Note: the PDK is modified. The flow below ran on ASAP7 with modified .lib files, in which the cells' delays, pin capacitances and power were randomly rescaled. The results are therefore not those of the original ASAP7. The other PDK files (.lef, .gds, wire RC) are unchanged.

`src/rtl/branch_resolve_queue_pkg.sv`:
```
// Shared types for the branch resolve queue and the predictor update (BrInfo) interface.
package branch_resolve_queue_pkg;

    localparam int unsigned ADDR_W     = 32;
    localparam int unsigned BRQ_DEPTH  = 8;
    localparam int unsigned BRQ_HIST_W = 10;
    localparam int unsigned BRQ_TAG_W  = $clog2(BRQ_DEPTH);

    typedef logic [ADDR_W-1:0] addr_t;

    typedef struct packed {
        logic  valid;
        addr_t pc;
        logic  taken;
        addr_t target;
    } br_info_t;

    typedef struct packed {
        addr_t                 pc;
        logic                  pred_taken;
        logic [BRQ_HIST_W-1:0] hist;
        logic                  taken;
        addr_t                 target;
    } brq_entry_t;

endpackage

```
`src/rtl/branch_resolve_queue.sv`:
```
// In-order retire queue for predicted branches: allocate at fetch, resolve by tag in any
// order, retire one entry per cycle as a registered BrInfo carrying the fetch-time history.
module branch_resolve_queue
    import branch_resolve_queue_pkg::*;
#(
    parameter int unsigned DEPTH      = BRQ_DEPTH,
    parameter int unsigned WIDTH_HIST = BRQ_HIST_W
) (
    input  logic                     clk,
    input  logic                     rst_n,
    input  logic                     flush,
    input  logic                     fetch_valid,
    input  addr_t                    fetch_pc,
    input  logic                     fetch_pred_taken,
    input  logic [WIDTH_HIST-1:0]    fetch_hist,
    output logic                     fetch_ready,
    output logic [$clog2(DEPTH)-1:0] fetch_tag,
    input  logic                     res_valid,
    input  logic [$clog2(DEPTH)-1:0] res_tag,
    input  logic                     res_taken,
    input  addr_t                    res_target,
    output br_info_t                 brinfo,
    output logic [WIDTH_HIST-1:0]    brinfo_hist,
    output logic                     mispredict
);

    localparam int unsigned TAG_W = $clog2(DEPTH);
    localparam int unsigned CNT_W = TAG_W + 1;

    logic [TAG_W-1:0] head;
    logic [TAG_W-1:0] tail;
    logic [CNT_W-1:0] count;
    logic [DEPTH-1:0] resolved;
    brq_entry_t       entries [DEPTH];

    logic [TAG_W-1:0] res_offset_c;
    logic             res_live_c;
    logic             head_bypass_c;
    logic             retire_c;
    logic             ret_taken_c;
    addr_t            ret_target_c;
    logic             mispredict_c;
    logic             push_c;
    logic [DEPTH-1:0] resolved_nxt_c;

    // Derived from state only so fetch never sees a same-cycle retire as a free slot.
    assign fetch_ready = (count < CNT_W'(DEPTH));
    assign fetch_tag   = tail;

    // Resolve window, head bypass, retire and push qualification.
    always_comb begin
        res_offset_c   = res_tag - head;
        res_live_c     = res_valid && !flush && (CNT_W'(res_offset_c) < count);
        head_bypass_c  = res_live_c && (res_tag == head);
        retire_c       = !flush && (count != '0) && (resolved[head] || head_bypass_c);
        ret_taken_c    = head_bypass_c ? res_taken  : entries[head].taken;
        ret_target_c   = head_bypass_c ? res_target : entries[head].target;
        mispredict_c   = retire_c && (ret_taken_c != entries[head].pred_taken);
        push_c         = fetch_valid && fetch_ready && !flush && !mispredict_c;

        resolved_nxt_c = resolved;
        if (res_live_c) begin
            resolved_nxt_c[res_tag] = 1'b1;
        end
        if (retire_c) begin
            resolved_nxt_c[head] = 1'b0;
        end
        if (push_c) begin
            resolved_nxt_c[tail] = 1'b0;
        end
    end

    // Pointers, occupancy and registered retire outputs.
    always_ff @(posedge clk) begin
        if (!rst_n) begin
            head        <= '0;
            tail        <= '0;
            count       <= '0;
            resolved    <= '0;
            brinfo      <= '0;
            brinfo_hist <= '0;
            mispredict  <= 1'b0;
        end else if (flush) begin
            head         <= tail;
            count        <= '0;
            resolved     <= '0;
            brinfo.valid <= 1'b0;
            mispredict   <= 1'b0;
        end else begin
            mispredict <= mispredict_c;
            if (retire_c) begin
                brinfo      <= '{valid: 1'b1, pc: entries[head].pc,
                                 taken: ret_taken_c, target: ret_target_c};
                brinfo_hist <= WIDTH_HIST'(entries[head].hist);
            end else begin
                brinfo.valid <= 1'b0;
            end

            // A mispredicted retire squashes every younger entry and the same-cycle fetch.
            if (mispredict_c) begin
                head     <= head + TAG_W'(1);
                tail     <= head + TAG_W'(1);
                count    <= '0;
                resolved <= '0;
            end else begin
                head     <= head + TAG_W'(retire_c);
                tail     <= tail + TAG_W'(push_c);
                count    <= count + CNT_W'(push_c) - CNT_W'(retire_c);
                resolved <= resolved_nxt_c;
            end
        end
    end

    // Entry payload storage; liveness is tracked by head/count so no reset is needed here.
    always_ff @(posedge clk) begin
        if (push_c) begin
            entries[tail] <= '{pc: fetch_pc, pred_taken: fetch_pred_taken,
                               hist: BRQ_HIST_W'(fetch_hist), taken: 1'b0, target: '0};
        end
        if (res_live_c) begin
            entries[res_tag].taken  <= res_taken;
            entries[res_tag].target <= res_target;
        end
    end

endmodule
```
`config.mk`:
```
export PLATFORM = asap7
export DESIGN_NAME = branch_resolve_queue
export DESIGN_NICKNAME = d
export VERILOG_FILES = /design/src/rtl/branch_resolve_queue_pkg.sv /design/src/rtl/branch_resolve_queue.sv
export SDC_FILE = /design/constraint.sdc
export NUM_CORES = 1
export LEC_CHECK = 0
export BUFFER_PORTS_ARGS = -buffer_cell BUFx4_ASAP7_75t_R
export CORE_ASPECT_RATIO = 1.4
export CORE_UTILIZATION = 35
export CORNER = TC
export DETAILED_ROUTE_END_ITERATION = 12
export SYNTH_ARGS = -nofsm -noshare
export SYNTH_HDL_FRONTEND = slang
export SYNTH_SLANG_ARGS = --single-unit
export TC_NLDM_LIB_FILES = /design/modified/asap7sc7p5t_AO_RVT_TT_nldm_211120.lib /design/modified/asap7sc7p5t_INVBUF_RVT_TT_nldm_220122.lib /design/modified/asap7sc7p5t_OA_RVT_TT_nldm_211120.lib /design/modified/asap7sc7p5t_SIMPLE_RVT_TT_nldm_211120.lib /design/modified/asap7sc7p5t_SEQ_RVT_TT_nldm_220123.lib
```
`constraint.sdc`:
```
# times in ps, capacitances in fF
create_clock -name clk -period 1320 [get_ports clk]
set_input_delay 132 -clock clk [delete_from_list [all_inputs] [get_ports clk]]
set_output_delay 132 -clock clk [all_outputs]
set_load 5 [all_outputs]
```
`asap7_excerpts/config.mk`:
```
# Excerpt of asap7/config.mk
# A value set with ?= is a default, which the design's own settings replace.
export DONT_USE_CELLS          = *x1p*_ASAP7* *xp*_ASAP7*
export DONT_USE_CELLS          += SDF* ICG*
export IO_PLACER_H             ?= M4
export IO_PLACER_V             ?= M5
export MIN_ROUTING_LAYER       ?= M2
export MIN_CLK_ROUTING_LAYER   ?= M4
export MAX_ROUTING_LAYER       ?= M7
```
`asap7_excerpts/tech.lef`:
```
# Excerpt of asap7/lef/asap7_tech_1x_201209.lef
LAYER M2
  TYPE ROUTING ;
  DIRECTION HORIZONTAL ;
  WIDTH 0.018 ;
  PITCH 0.045 0.036 ;
END M2
LAYER M3
  TYPE ROUTING ;
  DIRECTION VERTICAL ;
  PITCH 0.036 ;
  WIDTH 0.018 ;
END M3
LAYER M4
  TYPE ROUTING ;
  DIRECTION HORIZONTAL ;
  PITCH 0.048 ;
  WIDTH 0.024 ;
END M4
LAYER M5
  TYPE ROUTING ;
  DIRECTION VERTICAL ;
  PITCH 0.048 ;
  WIDTH 0.024 ;
END M5
LAYER M6
  TYPE ROUTING ;
  DIRECTION HORIZONTAL ;
  PITCH 0.064 ;
  WIDTH 0.032 ;
END M6
LAYER M7
  TYPE ROUTING ;
  DIRECTION VERTICAL ;
  PITCH 0.064 ;
  WIDTH 0.032 ;
  TYPE ROUTING ;
  DIRECTION VERTICAL ;
END M7
# Excerpt of asap7/lef/asap7sc7p5t_28_R_1x_220121a.lef
SITE asap7sc7p5t
  CLASS CORE ;
  SIZE 0.054 BY 0.270 ;
END asap7sc7p5t
```
`asap7_excerpts/setRC.tcl`:
```
# Excerpt of asap7/setRC.tcl
# Resistance in kohm and capacitance in fF, per um of wire. Final timing uses extracted values instead.
set_layer_rc -layer M2 -resistance 4.62311E-02 -capacitance 1.84542E-01
set_layer_rc -layer M3 -resistance 3.63251E-02 -capacitance 1.53955E-01
set_layer_rc -layer M4 -resistance 2.03083E-02 -capacitance 1.89434E-01
set_layer_rc -layer M5 -resistance 1.93005E-02 -capacitance 1.71593E-01
set_layer_rc -layer M6 -resistance 1.18619E-02 -capacitance 1.76146E-01
set_layer_rc -layer M7 -resistance 1.25311E-02 -capacitance 1.47030E-01
set_wire_rc -signal -resistance 3.23151E-02 -capacitance 1.73323E-01
set_wire_rc -clock -resistance 5.13971E-02 -capacitance 1.44549E-01
```
`asap7_excerpts/modified/cells.lib`:
```
/* modified .lib: these are not the original PDK's values */
/* An excerpt, not the whole library; the values are the modified ones that the flow read. Cells:
   for some kinds of gate, the type with the most instances after synthesis of run 1. Some cells of
   the worst setup path after layout of run 1 are included. Delay tables are given for some arcs of
   that path, cut to the rows and columns near its slews and loads. Of an arc's conditions, only
   those that set its delay on the path are kept. The other tables are samples, cut to their first
   index points. Units and nominal conditions, the same in each file, are given once. Everything
   else is left out. */
/* /design/modified/asap7sc7p5t_AO_RVT_TT_nldm_211120.lib (modified) */
library (asap7sc7p5t_AO_RVT_TT_nldm_211120) {
  delay_model : table_lookup;
  capacitive_load_unit (1,ff);
  leakage_power_unit : "1pW";
  time_unit : "1ps";
  voltage_unit : "1V";
  nom_voltage : 0.7;
  lu_table_template (delay_template_7x7_x1) {
    variable_1 : input_net_transition;
    variable_2 : total_output_net_capacitance;
  }
  power_lut_template (power_template_7x7_x1) {
    variable_1 : input_transition_time;
    variable_2 : total_output_net_capacitance;
  }
  cell (AO21x1_ASAP7_75t_R) {
    area : 0.08748;
    leakage_power () {
      value : 98.2797;
    }
    pin (Y) {
      direction : output;
      function : "(A1 * A2) + (B)";
      internal_power () {
        related_pin : "B";
        when : "(!A1 * !A2)";
        rise_power (power_template_7x7_x1) {
          index_1 ("5, 10");
          index_2 ("0.72, 1.44");
          values ( \
            "0.0980398, 0.101972", \
            "0.0940046, 0.0977149" \
          );
        }
      }
    }
    pin (A1) {
      direction : input;
      capacitance : 0.594947;
    }
    pin (A2) {
      direction : input;
      capacitance : 0.609921;
    }
    pin (B) {
      direction : input;
      capacitance : 0.610689;
    }
  }
  cell (AO32x1_ASAP7_75t_R) {
    area : 0.11664;
    pin (Y) {
      direction : output;
      function : "(A1 * A2 * A3) + (B1 * B2)";
      timing () {
        related_pin : "B2";
        timing_sense : positive_unate;
        timing_type : combinational;
        when : "(A1 * A2 * !A3 * B1)";
        cell_fall (delay_template_7x7_x1) {
          index_1 ("160, 320");
          index_2 ("0.72, 1.44, 2.88");
          values ( \
            "66.4969, 70.4501, 76.6791", \
            "86.9376, 91.4372, 98.1553" \
          );
        }
      }
    }
    pin (A1) {
      direction : input;
      capacitance : 0.537567;
    }
    pin (A2) {
      direction : input;
      capacitance : 0.446053;
    }
    pin (A3) {
      direction : input;
      capacitance : 0.4979;
    }
    pin (B1) {
      direction : input;
      capacitance : 0.474065;
    }
    pin (B2) {
      direction : input;
      capacitance : 0.429212;
    }
  }
}
/* /design/modified/asap7sc7p5t_INVBUF_RVT_TT_nldm_220122.lib (modified) */
library (asap7sc7p5t_INVBUF_RVT_TT_nldm_211120) {
  lu_table_template (delay_template_7x7_x1) {
    variable_1 : input_net_transition;
    variable_2 : total_output_net_capacitance;
  }
  cell (BUFx2_ASAP7_75t_R) {
    area : 0.0729;
    leakage_power () {
      value : 55.9347;
    }
    pin (Y) {
      direction : output;
      function : "A";
    }
    pin (A) {
      direction : input;
      capacitance : 0.780047;
    }
  }
  cell (BUFx3_ASAP7_75t_R) {
    area : 0.08748;
    pin (Y) {
      direction : output;
      function : "A";
      timing () {
        related_pin : "A";
        timing_sense : positive_unate;
        timing_type : combinational;
        cell_rise (delay_template_7x7_x1) {
          index_1 ("10, 20, 40, 80, 160, 320");
          index_2 ("11.52, 23.04, 46.08");
          values ( \
            "41.4046, 61.5282, 101.534", \
            "45.5372, 65.6681, 105.679", \
            "52.6987, 72.8081, 112.628", \
            "62.1761, 82.323, 122.234", \
            "75.0456, 95.1232, 135.175", \
            "92.0192, 111.96, 151.777" \
          );
        }
      }
    }
    pin (A) {
      direction : input;
      capacitance : 0.919201;
    }
  }
  cell (INVx1_ASAP7_75t_R) {
    area : 0.04374;
    leakage_power () {
      value : 23.533;
    }
    pin (Y) {
      direction : output;
      function : "!A";
      timing () {
        related_pin : "A";
        timing_sense : negative_unate;
        timing_type : combinational;
        cell_fall (delay_template_7x7_x1) {
          index_1 ("40, 80");
          index_2 ("1.44, 2.88, 5.76");
          values ( \
            "26.7339, 36.8748, 52.5735", \
            "35.5769, 49.7949, 70.7138" \
          );
        }
      }
    }
    pin (A) {
      direction : input;
      capacitance : 0.588932;
    }
  }
}
/* /design/modified/asap7sc7p5t_OA_RVT_TT_nldm_211120.lib (modified) */
library (asap7sc7p5t_OA_RVT_TT_nldm_211120) {
  lu_table_template (delay_template_7x7_x1) {
    variable_1 : input_net_transition;
    variable_2 : total_output_net_capacitance;
  }
  power_lut_template (power_template_7x7_x1) {
    variable_1 : input_transition_time;
    variable_2 : total_output_net_capacitance;
  }
  cell (OA211x2_ASAP7_75t_R) {
    area : 0.11664;
    leakage_power () {
      value : 69.7162;
    }
    pin (Y) {
      direction : output;
      function : "(A1 * B * C) + (A2 * B * C)";
      internal_power () {
        related_pin : "C";
        when : "(!A1 * A2 * B)";
        rise_power (power_template_7x7_x1) {
          index_1 ("5, 10");
          index_2 ("1.44, 2.88, 5.76");
          values ( \
            "0.202521, 0.209173, 0.217672", \
            "0.200399, 0.207201, 0.216285" \
          );
        }
      }
    }
    pin (A1) {
      direction : input;
      capacitance : 0.502735;
    }
    pin (A2) {
      direction : input;
      capacitance : 0.532415;
    }
    pin (B) {
      direction : input;
      capacitance : 0.405626;
    }
    pin (C) {
      direction : input;
      capacitance : 0.416588;
    }
  }
  cell (OA21x2_ASAP7_75t_R) {
    area : 0.10206;
    pin (Y) {
      direction : output;
      function : "(A1 * B) + (A2 * B)";
      timing () {
        related_pin : "B";
        timing_sense : positive_unate;
        timing_type : combinational;
        when : "(A1 * !A2)";
        cell_rise (delay_template_7x7_x1) {
          index_1 ("20, 40, 80");
          index_2 ("1.44, 2.88, 5.76");
          values ( \
            "27.251, 31.2147, 38.1066", \
            "31.6388, 35.6507, 42.603", \
            "38.2241, 42.3452, 49.3754" \
          );
        }
      }
    }
    pin (A1) {
      direction : input;
      capacitance : 0.571325;
    }
    pin (A2) {
      direction : input;
      capacitance : 0.602438;
    }
    pin (B) {
      direction : input;
      capacitance : 0.589834;
    }
  }
}
/* /design/modified/asap7sc7p5t_SIMPLE_RVT_TT_nldm_211120.lib (modified) */
library (asap7sc7p5t_SIMPLE_RVT_TT_nldm_211120) {
  lu_table_template (delay_template_7x7_x1) {
    variable_1 : input_net_transition;
    variable_2 : total_output_net_capacitance;
  }
  cell (AND3x1_ASAP7_75t_R) {
    area : 0.08748;
    leakage_power () {
      value : 71.5396;
    }
    pin (Y) {
      direction : output;
      function : "(A * B * C)";
      timing () {
        related_pin : "A";
        timing_sense : positive_unate;
        timing_type : combinational;
        cell_rise (delay_template_7x7_x1) {
          index_1 ("5, 10, 20");
          index_2 ("0.72, 1.44");
          values ( \
            "28.4742, 33.3913", \
            "30.1587, 35.1373", \
            "33.8846, 38.7201" \
          );
        }
      }
    }
    pin (A) {
      direction : input;
      capacitance : 0.619243;
    }
    pin (B) {
      direction : input;
      capacitance : 0.580666;
    }
    pin (C) {
      direction : input;
      capacitance : 0.579904;
    }
  }
  cell (FAx1_ASAP7_75t_R) {
    area : 0.20412;
    leakage_power () {
      value : 84.8756;
    }
    pin (CON) {
      direction : output;
      function : "(!A * !B) + (!A * !CI) + (!B * !CI)";
    }
    pin (SN) {
      direction : output;
      function : "(A * B * !CI) + (A * !B * CI) + (!A * B * CI) + (!A * !B * !CI)";
      timing () {
        related_pin : "CON";
        timing_sense : negative_unate;
        timing_type : combinational_rise;
        when : "(!A * !B * CI)";
        cell_rise (delay_template_7x7_x1) {
          index_1 ("80, 160");
          index_2 ("0.72, 1.44");
          values ( \
            "39.5716, 50.3794", \
            "52.5525, 66.9383" \
          );
        }
      }
    }
    pin (A) {
      direction : input;
      capacitance : 1.8635;
    }
    pin (B) {
      direction : input;
      capacitance : 2.03664;
    }
    pin (CI) {
      direction : input;
      capacitance : 1.52435;
    }
  }
  cell (NAND2x1_ASAP7_75t_R) {
    area : 0.08748;
    leakage_power () {
      value : 41.9683;
    }
    pin (Y) {
      direction : output;
      function : "(!A) + (!B)";
    }
    pin (A) {
      direction : input;
      capacitance : 1.25753;
    }
    pin (B) {
      direction : input;
      capacitance : 1.25772;
    }
  }
  cell (NAND2x2_ASAP7_75t_R) {
    area : 0.1458;
    pin (Y) {
      direction : output;
      function : "(!A) + (!B)";
      timing () {
        related_pin : "B";
        timing_sense : negative_unate;
        timing_type : combinational;
        cell_fall (delay_template_7x7_x1) {
          index_1 ("80, 160, 320");
          index_2 ("11.52, 23.04, 46.08");
          values ( \
            "75.3818, 109.438, 166.631", \
            "98.5284, 144.437, 213.806", \
            "126.391, 189.924, 282.581" \
          );
        }
      }
    }
    pin (A) {
      direction : input;
      capacitance : 2.441;
    }
    pin (B) {
      direction : input;
      capacitance : 2.59019;
    }
  }
  cell (NOR2x1_ASAP7_75t_R) {
    area : 0.08748;
    leakage_power () {
      value : 59.9058;
    }
    pin (Y) {
      direction : output;
      function : "(!A * !B)";
      timing () {
        related_pin : "A";
        timing_sense : negative_unate;
        timing_type : combinational;
        cell_rise (delay_template_7x7_x1) {
          index_1 ("5, 10");
          index_2 ("0.72, 1.44, 2.88");
          values ( \
            "10.8255, 14.098, 20.545", \
            "12.5793, 15.8777, 22.3581" \
          );
        }
      }
    }
    pin (A) {
      direction : input;
      capacitance : 1.33181;
    }
    pin (B) {
      direction : input;
      capacitance : 1.35285;
    }
  }
  cell (OR3x1_ASAP7_75t_R) {
    area : 0.08748;
    leakage_power () {
      value : 36.551;
    }
    pin (Y) {
      direction : output;
      function : "(A) + (B) + (C)";
      timing () {
        related_pin : "A";
        timing_sense : positive_unate;
        timing_type : combinational;
        cell_rise (delay_template_7x7_x1) {
          index_1 ("5, 10, 20");
          index_2 ("0.72, 1.44, 2.88");
          values ( \
            "13.5708, 16.6923, 22.6243", \
            "15.28, 18.3956, 24.337", \
            "18.2125, 21.3356, 27.2836" \
          );
        }
      }
    }
    pin (A) {
      direction : input;
      capacitance : 0.792622;
    }
    pin (B) {
      direction : input;
      capacitance : 0.741103;
    }
    pin (C) {
      direction : input;
      capacitance : 0.741486;
    }
  }
  cell (XNOR2x2_ASAP7_75t_R) {
    area : 0.16038;
    leakage_power () {
      value : 106.442;
    }
    pin (Y) {
      direction : output;
      function : "(A * B) + (!A * !B)";
      timing () {
        related_pin : "A";
        timing_sense : positive_unate;
        timing_type : combinational;
        when : "B";
        cell_rise (delay_template_7x7_x1) {
          index_1 ("5, 10, 20");
          index_2 ("1.44, 2.88, 5.76");
          values ( \
            "32.1755, 37.6056, 46.9308", \
            "33.872, 39.3013, 48.6284", \
            "37.1752, 42.5866, 51.8789" \
          );
        }
      }
    }
    pin (A) {
      direction : input;
      capacitance : 1.03101;
    }
    pin (B) {
      direction : input;
      capacitance : 0.996769;
    }
  }
}
/* /design/modified/asap7sc7p5t_SEQ_RVT_TT_nldm_220123.lib (modified) */
library (asap7sc7p5t_SEQ_RVT_TT_nldm_220123) {
  lu_table_template (delay_template_7x7) {
    variable_1 : input_net_transition;
    variable_2 : total_output_net_capacitance;
  }
  power_lut_template (passive_power_template_7x1) {
    variable_1 : input_transition_time;
  }
  cell (DFFHQNx1_ASAP7_75t_R) {
    area : 0.2916;
    leakage_power () {
      value : 183.79;
    }
    pin (QN) {
      direction : output;
      function : "IQN";
    }
    pin (CLK) {
      direction : input;
      capacitance : 0.474736;
      internal_power () {
        when : "(!D * !QN)";
        fall_power (passive_power_template_7x1) {
          index_1 ("5, 10");
          values ( \
            "0.482023, 0.47914" \
          );
        }
      }
    }
    pin (D) {
      direction : input;
      capacitance : 0.558822;
    }
    ff (IQN,IQNN) {
      clocked_on : "CLK";
      next_state : "!D";
    }
  }
  cell (DFFHQNx3_ASAP7_75t_R) {
    area : 0.32076;
    pin (QN) {
      direction : output;
      function : "IQN";
      timing () {
        related_pin : "CLK";
        timing_sense : non_unate;
        timing_type : rising_edge;
        cell_rise (delay_template_7x7) {
          index_1 ("10, 20, 40");
          index_2 ("11.52, 23.04, 46.08, 92.16");
          values ( \
            "96.7101, 117.835, 154.707, 224.458", \
            "100.365, 121.489, 158.36, 228.112", \
            "106.511, 127.637, 164.509, 234.261" \
          );
        }
      }
    }
    pin (CLK) {
      direction : input;
      capacitance : 0.475262;
    }
    pin (D) {
      direction : input;
      capacitance : 0.55868;
    }
    ff (IQN,IQNN) {
      clocked_on : "CLK";
      next_state : "!D";
    }
  }
}
```
The following results are with the modified .lib, not the original.
Use of the excerpt's cells after synthesis of run 1
{ "synth_cells_by_type": {"columns": ["cell_type", "count", "total_area_um2"], "rows": [
  ["DFFHQNx1", 703, 204.995],
  ["INVx1", 439, 19.202],
  ["AO21x1", 417, 36.479],
  ["NOR2x1", 354, 30.968],
  ["OA211x2", 328, 38.258],
  ["BUFx2", 306, 22.307],
  ["NAND2x1", 285, 24.932],
  ["AND3x1", 198, 17.321],
  ["OR3x1", 152, 13.297],
  ["OA21x2", 91, 9.287],
  ["AO32x1", 36, 4.199],
  ["BUFx3", 22, 1.925],
  ["XNOR2x2", 7, 1.123],
  ["NAND2x2", 5, 0.729],
  ["FAx1", 2, 0.408],
  ["other types (23)", 490, 60.084],
  ["all cells", 3835, 485.514]
]} }

Cell delays on the worst setup path of the routed design of run 1
Loads are pin plus wire capacitance. Wire resistance can move a delay away from a plain table lookup.
{ "layout_path_start": {"path_type": "register to register", "launch_clock_arrival_ps": 132.9} }
{ "layout_arcs": {"columns": ["cell_type", "arc", "edges", "input_wire_delay_ps", "input_slew_ps", "fanout", "load_cap_fF", "cell_delay_ps"], "rows": [
  ["DFFHQNx3", "CLK->QN", "rise->rise", 0.0, 30.3, 47, 44.86, 152.1],
  ["FAx1", "B->CON", "rise->fall", 13.8, 188.2, 1, 1.77, 81.9],
  ["FAx1", "CON->SN", "fall->rise", 0.0, 93.3, 1, 0.76, 42.4],
  ["INVx1", "A->Y", "rise->fall", 0.1, 73.9, 2, 1.73, 36.9],
  ["AO21x1", "A2->Y", "fall->fall", 0.2, 42.8, 1, 0.69, 29.2],
  ["OA222x2", "B2->Y", "fall->fall", 0.1, 10.9, 1, 1.23, 33.4],
  ["OAI21x1", "A1->Y", "fall->rise", 0.1, 14.3, 18, 18.51, 86.9],
  ["BUFx3", "A->Y", "rise->rise", 1.7, 187.5, 19, 17.79, 85.1],
  ["AO221x1", "A2->Y", "rise->rise", 7.7, 85.3, 2, 2.23, 50.3],
  ["OA21x2", "B->Y", "rise->rise", 0.2, 30.5, 6, 4.79, 37.6],
  ["OA21x2", "A2->Y", "rise->rise", 1.2, 31.4, 4, 5.15, 39.7],
  ["BUFx3", "A->Y", "rise->rise", 0.3, 31.4, 38, 43.82, 99.4],
  ["NAND2x2", "B->Y", "rise->fall", 5.3, 189.3, 35, 27.15, 158.9],
  ["AO32x1", "B2->Y", "fall->fall", 17.2, 235.4, 1, 0.60, 75.4]
]} }
{ "layout_path_end": {"arrival_time_ps": 1190.0, "required_time_ps": 1439.1, "slack_ps": 249.2} }

The following results are with the modified .lib, not the original.
==> metrics.md, run 1 <==
| Metric | Value |
|---|---|
| Status | completed |
| Final #Nets | 3828 |
| Drt initial violations | 703 |
| Critical-path cell list | FAx1 > INVx1 > AO21x1 > OA222x2 > OAI21x1 > BUFx3 > AO221x1 > OA21x2 > OA21x2 > BUFx3 > NAND2x2 > AO32x1 |
| CP max stage delay | 159 ps |
| Slew Limit Fails | 0 |
| Worst VDD drop | 1.83 mV |
| Critical path required time | 1439 ps |
| Worst Path Arrival | 1190 ps |
| Reg2Reg Capture Point | entries[0][19] |
| Vias in the first global route | 29500 |
| Area grow syn2layout | 4.94% |
| GRT Residual Overflow | 0 |
| Crit. path cell count | 12 |
| PostCTS Resize Cnt | 0 |
| Clk_skew | 16.9 ps |
| Core box area | 1370 um2 |
| Least-Margin Pin Slew | 298 ps |
| Antenna cells | 0 |
| Worst setup path startpoint | head[1] |
| Area after DPL | 493 um2 |
| # rows | 162 |
| Deepest clock path buffer count | 3 |
| Place WS | 279 ps |
| Total track usage | 8.91% |
| Worst skew pair latency | 134 ps |
| Post-CTS Setup Bufs | 0 |
| Root Driver | BUFx16f |
| Tcrit/Tclk final | 81.1% |
| Buf/Inv on CP | 3 |
| Die Area | 1540 um2 |
| Inserted Clock Buffers | 29 |
| Yosys reg bits | 703 |
| Critical path fanouts, max | 47 |
| Hold_buf cts | 0 |
| Clock transition at path regs | 30 ps |
| Post-Route WL | 11800 um |
| Max Freq | 934 MHz |
| Final HPWL DP | 6870 um |
| Setup violators final | 0 |
| Kind of critical path | reg2reg |
| DRC | 0 |
| Initial core utilization | 35.3% |
| DR vias/cell | 8.03 |
| Share of layout cells above drive strength 1 | 24.0% |
| Cell variety after synth | 38 |
| Fill cell count | 6541 |
| Mean post-synth cell area | 0.127 um2 |
| Drt pass-1 iters | 4 |
| YS warnings | 1 |
| Total vias in the final route | 33500 |
| Synthesized cell area | 486 um2 |
| I/O pins | 165 |
| Critical Path Sink | entries[0][19] |
| Fin area | 509 um2 |
| Core Util, Final | 37.1% |
| Worst r2r src | head[1] |
| Pleak | 324 nW |
| Die height | 46.1 um |
| R2R cell count | 12 |
| Rel. slew slack | 7.03% |
| Largest net degree at the start of global routing | 89 |
| Final ANT Viol Nets | 0 |
| Syn nets | 3921 |
| CTS tree | built |
| Asr flop ratio synth | 0% |
| Delay-heaviest family, CP | compound AO/OA/AOI/OAI gates |
| Hold WC Path Type | in2reg |
| Hold Vio Cnt, Final | 0 |
| Total negative slack | 0 ps |
| Worst hold stages | 2 |
| RSZ-0062 raised after global routing | false |
| Slowest cell on crit path | NAND2x2 |
| H-tree depth | 1 |
| Post-layout min period | 1071 ps |
| CP endpoint kind | register |
| First-pass GRT wire length | 17400 um |
| Pwr per Cell Area | 2330 nW/um2 |
| Placer Congestion | 0.545 |
| CTS Sinks | 703 |
| Worst R2R Setup Slack | 249 ps |
| Crit path launch type | register |
| Main synth FF type | DFFHQNx1 |
| Post-synthesis sequential area ratio | 42.2% |
| Port buffer count | 164 |
| Drt wl/cell | 2.83 um |
| Die Span X | 33.5 um |
| Final Worst Setup Slack | 249 ps |
| Max_cap viols | 0 |
| Synth Instances | 3835 |
[stage by stage]
stage / hold WS (ps) / total power, mW / instances
finish: 36.0 / 1.19 / 4170
global route: 24.4 / 1.22 / 4170
CTS: 14.9 / 1.19 / 4169
detailed placement: 74.4 / 0.784 / 4116
global placement: 73.6 / 0.783 / 4116
floorplan: 72.0 / 0.757 / 3835
[how the worst min path moves through the flow]
stage / from / to / slack [ps]
floorplan: entries[2][58] / entries[2][58] / 72
global placement: entries[0][52] / entries[0][52] / 74
detailed placement: entries[0][56] / entries[0][56] / 74
CTS: fetch_pc[22] / entries[5][66] / 15
global route: fetch_hist[0] / entries[1][33] / 24
finish: fetch_pc[21] / entries[5][65] / 36
[worst register-to-register path: stages, from the launching register on]
cell	delay (ps)
DFFHQNx3	152
FAx1	138
INVx1	37
AO21x1	29
OA222x2	33
OAI21x1	87
BUFx3	87
AO221x1	58
OA21x2	38
OA21x2	41
BUFx3	100
NAND2x2	164
AO32x1	93
[layout make-up]
class	count	area, um2	share of cell area, %
Tap cell	406	11.8	2.32
Clock buffer	36	13.3	2.62
Clock inverter	17	2.35	0.461
Multi-Input combinational cell	2349	235	46.1
Inverter	440	19.4	3.81
Sequential cell	703	205	40.3
Timing Repair Buffer	219	22.7	4.45
[cell usage in the layout, fill, tap and decap left out, types with 41 or more instances in the layout]
master | Yosys | final
AO22x2 | 60 | 60
AND3x1 | 198 | 198
OA211x2 | 328 | 328
AOI21x1 | 62 | 62
AO22x1 | 172 | 172
NOR2x1 | 354 | 354
AND2x2 | 115 | 115
INVx1 | 439 | 437
OA21x2 | 91 | 91
DFFHQNx1 | 703 | 699
AO21x1 | 417 | 415
NAND2x1 | 285 | 285
OR3x1 | 152 | 152
BUFx4 | 0 | 164
BUFx3 | 22 | 41
[cell usage after synthesis, types with 19 or more instances]
master	instances	area, um2
AND2x2	115	10.1
AND3x1	198	17.3
AO21x1	417	36.5
AO221x1	19	2.77
AO22x1	172	22.6
AO22x2	60	8.75
AO32x1	36	4.20
AOI21x1	62	7.23
BUFx2	306	22.3
BUFx3	22	1.92
DFFHQNx1	703	205
INVx1	439	19.2
NAND2x1	285	24.9
NOR2x1	354	31.0
OA211x2	328	38.3
OA21x2	91	9.29
OR3x1	152	13.3
[cell families after synthesis]
logic type / Yosys count / share of synthesized area [%]
flip-flops: 703 / 42.2
XOR/XNOR: 11 / 0.366
AND/OR/NAND/NOR: 1134 / 20.7
adder cells (fa/ha/maj): 2 / 0.0841
buffers and inverters: 783 / 9.43
AO/OA/AOI/OAI: 1202 / 27.2
[power breakdown]
group	total (mW)	leakage (nW)	internal, mW	switching, mW
Combinational	0.147	191	0.0837	0.0635
Sequential	0.614	123	0.579	0.0351
Clock	0.424	9.80	0.190	0.235
[metal layers]
metal	share of wire (%)	global-route usage (%)	wire length, um
M2	42	22.1	4920
M3	47	17.9	5580
M4	8.7	1.85	1030
M5	2.3	1.53	276
M6	0	0	0
M7	0	0	0
[sequential cells by signal, indices dropped and copies added (netlist names)]
register,flops
brinfo,66
count,4
entries,608
brinfo_hist,10
mispredict,1
resolved,8
head,3
fetch_tag,3
Power figures use the tool's default switching activity.
==> inputs of run 2 (changes only) <==
- clock period: 1320 -> 1090 ps (I/O delays scaled with it)
The following results are with the modified .lib, not the original.
==> metrics.md, run 2 (synthesized netlist as in run 1, its figures left out) <==
| Metric | Value |
|---|---|
| Inserted Clock Buffers | 29 (unchanged) |
| Cell Int Power | 1.04 mW (+23%) |
| Max_cap viols | 0 (unchanged) |
| Worst R2R Setup Slack | 159 ps (-90 ps) |
| Slew Limit Fails | 59 (+59) |
| H-tree depth | 1 (unchanged) |
| Fill cell count | 6467 (-1.1%) |
| RSZ-0062 raised after global routing | false |
| M3 WL | 5850 um (+4.8%) |
| Total vias in the final route | 33800 (+0.91%) |
| Placer Congestion | 0.556 (+2.0%) |
| Clk_skew | 16.0 ps (-0.979 ps) |
| I/O pins | 165 (unchanged) |
| First-pass GRT wire length | 17600 um (+1.1%) |
| Register area | 205 um2 (unchanged) |
| # rows | 162 (unchanged) |
| Deepest clock path buffer count | 3 (unchanged) |
| Reg with most FFs | entries |
| Largest net degree at the start of global routing | 92 (+3.4%) |
| DR vias/cell | 8.04 (+0.19%) |
| Clock transition at path regs | 31 ps (about the same) |
| Initial core utilization | 35.3% (unchanged) |
| Psw | 0.398 mW (+19%) |
| CTS tree | built |
| Drt pass-1 iters | 5 (+1) |
| Least-Margin Pin Slew | 399 ps (+102 ps) |
| DRC | 0 (unchanged) |
| Hold WC Path Type | in2reg |
| Root Driver | BUFx16f |
| Core box area | 1370 um2 (unchanged) |
| PostCTS Resize Cnt | 0 (unchanged) |
| Total negative slack | 0 ps (unchanged) |
| Most common cell after layout, fill and taps aside | DFFHQNx1 |
| Die Span X | 33.5 um (unchanged) |
| Clock Power Share | 36.0% (+0.2 points) |
| Tcrit/Tclk final | 85.4% (+4.3 points) |
| Worst skew pair latency | 136 ps (+2 ps) |
| HP Start | fetch_pc[28] |
| Final ANT Viol Nets | 0 (unchanged) |
| Multi-input gate area | 235 um2 (unchanged) |
| Failing checks | slew limit |
| CP endpoint kind | register |
| Commonest non-fill, non-tap cells in the layout | DFFHQNx1 (699), INVx1 (438), AO21x1 (415) |
| Comb pwr share | 12.4% (about the same) |
| Post-layout min period | 931 ps (-140 ps) |
| Worst hold stages | 2 (unchanged) |
| Max Freq | 1070 MHz (+15%) |
| Worst Path Arrival | 1047 ps (-143 ps) |
| Crit path launch type | register |
| Share of layout cells above drive strength 1 | 24.6% (+0.57 points) |
| Flop pwr share | 51.5% (-0.3 points) |
| Final #Nets | 3859 (+0.81%) |
| Die Area | 1540 um2 (unchanged) |
| Port buffer count | 164 (unchanged) |
| M4 Wirelength | 1090 um (+6.1%) |
| Status | complete, but fails checks |
| Drt wl/cell | 2.87 um (+1.3%) |
| Hold EP | entries[2][72] |
| Critical path fanouts, max | 85 (+81%) |
| Regs by FF count | entries x608, brinfo x66, brinfo_hist x10 |
| Switching part of the total | 27.6% (-0.52 points) |
| Pwr per Cell Area | 2820 nW/um2 (+21%) |
| Kind of critical path | reg2reg |
| Worst-case hold slack | 11.7 ps (-24.3 ps) |
| CTS Sinks | 703 (unchanged) |
| Reg2Reg Capture Point | entries[3][23] |
| Hold_buf cts | 21 (+21) |
| DRT M2 WL | 4860 um (-1.4%) |
| Number of flip-flops in the largest register | 608 (unchanged) |
| GRT Residual Overflow | 0 (unchanged) |
| Post-Route WL | 12100 um (+2.0%) |
| Worst VDD drop | 2.04 mV (+11%) |
| Antenna cells | 0 (unchanged) |
| Die height | 46.1 um (unchanged) |
| R2R cell count | 11 (-1) |
| Final HPWL DP | 6970 um (+1.4%) |
| Area grow syn2layout | 5.41% |
| Setup violators final | 0 (unchanged) |
| Total track usage | 9.05% (+0.14 points) |
| Hold Vio Cnt, Final | 0 (unchanged) |
| Pleak | 326 nW (+0.49%) |
| Critical path required time | 1207 ps (-233 ps) |
| Vias in the first global route | 29800 (+1.0%) |
| Rel. slew slack | -24.7% (-32 points) |
| Worst r2r src | head[0] |
| Post-CTS Setup Bufs | 0 (unchanged) |
| Drt initial violations | 721 (+2.6%) |
## run 2: critical path: stages (launching register included)
cell      delay, ps
DFFHQNx3        138
BUFx6f           88
NAND2x1          87
OA211x2          49
OR3x1            25
AND2x2           29
XNOR2x2          54
OAI21x1          27
AO21x2           75
OR2x2           125
BUFx6f           80
AO22x1           37
## run 2: worst max-delay path by stage
stage | startpoint | endpoint
floorplan | head[0] | count[2]
global placement | res_tag[0] | resolved[3]
detailed placement | head[0] | resolved[3]
CTS | head[0] | resolved[3]
global route | head[0] | entries[3][31]
finish | head[0] | entries[3][23]
## run 2: routing by layer
layer | vias to the layer above | global-route usage (%) | share of wire [%]
M2 | 18900 | 21.8 | 40
M4 | 130 | 1.88 | 9.1
M6 | 0 | 0 | 0
M5 | 4 | 1.42 | 2.1
M3 | 1829 | 18.7 | 49
M7 | - | 0 | 0
M1 | 12900 | - | -
## run 2: power by group through the flow
| stage | logic, mW | clock network [mW] | registers, mW |
|---|---|---|---|
| finish | 0.179 | 0.520 | 0.744 |
| global route | 0.189 | 0.544 | 0.747 |
| CTS | 0.179 | 0.526 | 0.744 |
| detailed placement | 0.177 | 0 | 0.772 |
| global placement | 0.177 | 0 | 0.772 |
| floorplan | 0.149 | 0 | 0.769 |
## run 2: metrics by stage
stage | worst slack [ps] | util, % | power, mW | std cells | instance area [um2]
6_report | 159 | 37.2 | 1.44 | 4200 | 512
5_1_grt | 147 | 37.2 | 1.48 | 4200 | 512
4_1_cts | 169 | 37.2 | 1.45 | 4200 | 512
3_5_place_dp | 177 | 36.0 | 0.949 | 4127 | 495
3_3_place_gp | 182 | 36.0 | 0.948 | 4127 | 495
2_1_floorplan | 2.58 | - | 0.917 | 3835 | 486
## run 2: cell type report
cell class | count | share of cell area [%]
Sequential cell | 703 | 40.1
Multi-Input combinational cell | 2349 | 45.9
Clock inverter | 11 | 0.251
Tap cell | 406 | 2.31
Clock buffer | 41 | 2.79
Timing Repair Buffer | 250 | 4.90
Inverter | 440 | 3.79
==> inputs of run 3 (changes only) <==
- CORE_MARGIN: default -> 1
- REMOVE_ABC_BUFFERS: default -> 1
The following results are with the modified .lib, not the original.
==> metrics.md, run 3 (synthesized netlist as in run 1, its figures left out) <==
| Metric | Value |
|---|---|
| Max Freq | 1070 MHz (-0.14%) |
| Switching part of the total | 27.7% (+0.072 points) |
| Rel. slew slack | 9.44% (+34 points) |
| Place WS | 190 ps (+12.9 ps) |
| Vias in the first global route | 29500 (-1.0%) |
| Reg with most FFs | entries |
| Worst R2R Setup Slack | 158 ps (about the same) |
| Most common cell after layout, fill and taps aside | DFFHQNx1 |
| Hold Vio Cnt, Final | 0 (unchanged) |
| Regs by FF count | entries x608, brinfo x66, brinfo_hist x10 |
| Clk_skew | 19.3 ps (+3.35 ps) |
| CTS Sinks | 703 (unchanged) |
| Deepest clock path buffer count | 3 (unchanged) |
| I/O pins | 165 (unchanged) |
| Pleak | 327 nW (+0.21%) |
| Placer Congestion | 0.550 (-1.2%) |
| Most Frequent Cell on Critical Path | BUFx6f |
| Hold WC Path Type | in2reg |
| Max_cap viols | 0 (unchanged) |
| Setup violators final | 0 (unchanged) |
| CP max stage delay | 101 ps (-37 ps) |
| PostCTS Resize Cnt | 0 (unchanged) |
| First-pass GRT wire length | 17700 um (+0.26%) |
| Inserted Clock Buffers | 30 (+3.4%) |
| Die height | 46.1 um (unchanged) |
| Share of layout cells above drive strength 1 | 24.8% (+0.23 points) |
| GRT Residual Overflow | 0 (unchanged) |
| Antenna cells | 0 (unchanged) |
| CTS tree | built |
| Die Area | 1540 um2 (unchanged) |
| HP Start | fetch_pc[14] |
| Hold_buf cts | 40 (+90%) |
| Hold EP | entries[1][58] |
| Port buffer count | 164 (unchanged) |
| Final cell count without fillers | 4217 (+0.40%) |
| # rows | 162 (unchanged) |
| Total track usage | 9.07% (+0.024 points) |
| RSZ-0062 raised after global routing | false |
| Fill cell count | 6376 (-1.4%) |
| Flop pwr share | 51.1% (-0.4 points) |
| Initial core utilization | 35.3% (unchanged) |
| Comb pwr share | 12.4% (about the same) |
| Slowest cell on crit path | OR2x2 |
| CP endpoint kind | register |
| Tcrit/Tclk final | 85.5% (+0.12 points) |
| Least-Margin Pin Slew | 290 ps (-109 ps) |
| Final HPWL DP | 6880 um (-1.3%) |
| Cell Int Power | 1.05 mW (+0.67%) |
| Die Span X | 33.5 um (unchanged) |
| M4 Wirelength | 983 um (-10%) |
| Post-CTS Setup Bufs | 0 (unchanged) |
| Final #Nets | 3873 (+0.36%) |
| Dpl cells | 4121 (-0.15%) |
| Drt wl/cell | 2.86 um (-0.30%) |
| Total vias in the final route | 33900 (+0.35%) |
| Largest net degree at the start of global routing | 103 (+12%) |
| Highest routing layer actually used | M5 |
| Worst VDD drop | 1.67 mV (-18%) |
| Status | completed |
| M3 WL | 5880 um (+0.38%) |
| Number of flip-flops in the largest register | 608 (unchanged) |
| Reg2Reg Capture Point | entries[3][71] |
| Pwr per Cell Area | 2830 nW/um2 (+0.41%) |
| Clock Power Share | 36.4% (+0.4 points) |
| Root Driver | BUFx16f |
| Core box area | 1370 um2 (unchanged) |
| Post-layout min period | 932 ps (+1.32 ps) |
| Critical-path cell list | BUFx6f > BUFx6f > XOR2x2 > AND5x2 > NAND2x2 > OAI21x1 > AO21x2 > OR2x2 > BUFx6f > AO21x1 |
| Worst Path Arrival | 1049 ps (about the same) |
| Commonest non-fill, non-tap cells in the layout | DFFHQNx1 (699), INVx1 (442), AO21x1 (415) |
| Kind of critical path | reg2reg |
| Worst r2r src | head[0] |
| Critical path required time | 1207 ps (about the same) |
| R2R cell count | 10 (-1) |
| Post-Route WL | 12100 um (about the same) |
| Crit path launch type | register |
| Worst hold stages | 2 (unchanged) |
| Clock transition at path regs | 28 ps (-3 ps) |
| DRT M2 WL | 4980 um (+2.5%) |
| Final ANT Viol Nets | 0 (unchanged) |
| DRC | 0 (unchanged) |
| Worst skew pair latency | 142 ps (+6 ps) |
| Area grow syn2layout | 5.78% |
| Slew Limit Fails | 0 (-100%) |
| Psw | 0.402 mW (+1.0%) |
| Drt pass-1 iters | 4 (-1) |
| H-tree depth | 1 (unchanged) |
| Final Worst Setup Slack | 158 ps (-1.32 ps) |
| DR vias/cell | 8.04 (about the same) |
| Drt initial violations | 771 (+6.9%) |
| Critical path fanouts, max | 82 (-3.5%) |
-- run 3: final cells by class --
| type | instances | area, um2 | area share, % |
|---|---|---|---|
| tap | 406 | 11.8 | 2.31 |
| timing repair buffer | 263 | 26.3 | 5.12 |
| multi-input combinational | 2349 | 235 | 45.7 |
| clock inverter | 13 | 1.47 | 0.287 |
| sequential | 703 | 205 | 39.9 |
| inverter | 440 | 19.4 | 3.78 |
| clock buffer | 43 | 14.7 | 2.86 |
-- run 3: power by group through the flow --
stage | Sequential (mW) | Combinational, mW | Clock, mW
2_1_floorplan | 0.772 | 0.151 | 0
4_1_cts | 0.744 | 0.181 | 0.533
3_5_place_dp | 0.772 | 0.177 | 0
5_1_grt | 0.746 | 0.190 | 0.554
6_report | 0.744 | 0.181 | 0.530
3_3_place_gp | 0.771 | 0.176 | 0
-- run 3: how the worst max path moves through the flow --
stage               startpoint             end  cells past startpoint
floorplan              head[1]        count[2]                     11
global placement       head[0]     resolved[3]                     10
detailed placement  res_tag[0]  entries[5][28]                     13
CTS                    head[0]     resolved[0]                      9
global route           head[0]     resolved[0]                      9
finish                 head[0]  entries[3][71]                     10
-- run 3: stage by stage --
stage / cell area, um2 / hold slack (ps) / total power [mW] / setup TNS, ps / util [%]
after floorplan: 459 / 72.0 / 0.923 / -2200310 / -
after global placement: 495 / 73.6 / 0.948 / 0 / 36.0
after detailed placement: 495 / 74.4 / 0.949 / 0 / 36.0
after CTS: 514 / 0.825 / 1.46 / 0 / 37.4
after global routing: 514 / 3.23 / 1.49 / 0 / 37.4
final: 514 / 10.8 / 1.45 / 0 / 37.4
-- run 3: metal layers --
layer / GRT usage (%) / up-vias
M4: 1.78 / 101
M6: 0 / 0
M3: 18.7 / 1536
M1: - / 12900
M5: 1.34 / 0
M7: 0 / -
M2: 22.1 / 19400
-- run 3: worst max-delay path, delay by kind of cell, from the launching register on --
family	cells	cell delay [ps]
DFF	1	93
xor gates and xnor gates	1	93
AOI/OAI and AO/OA	3	164
buffers and inverters	3	232
and+or+nand+nor	3	205
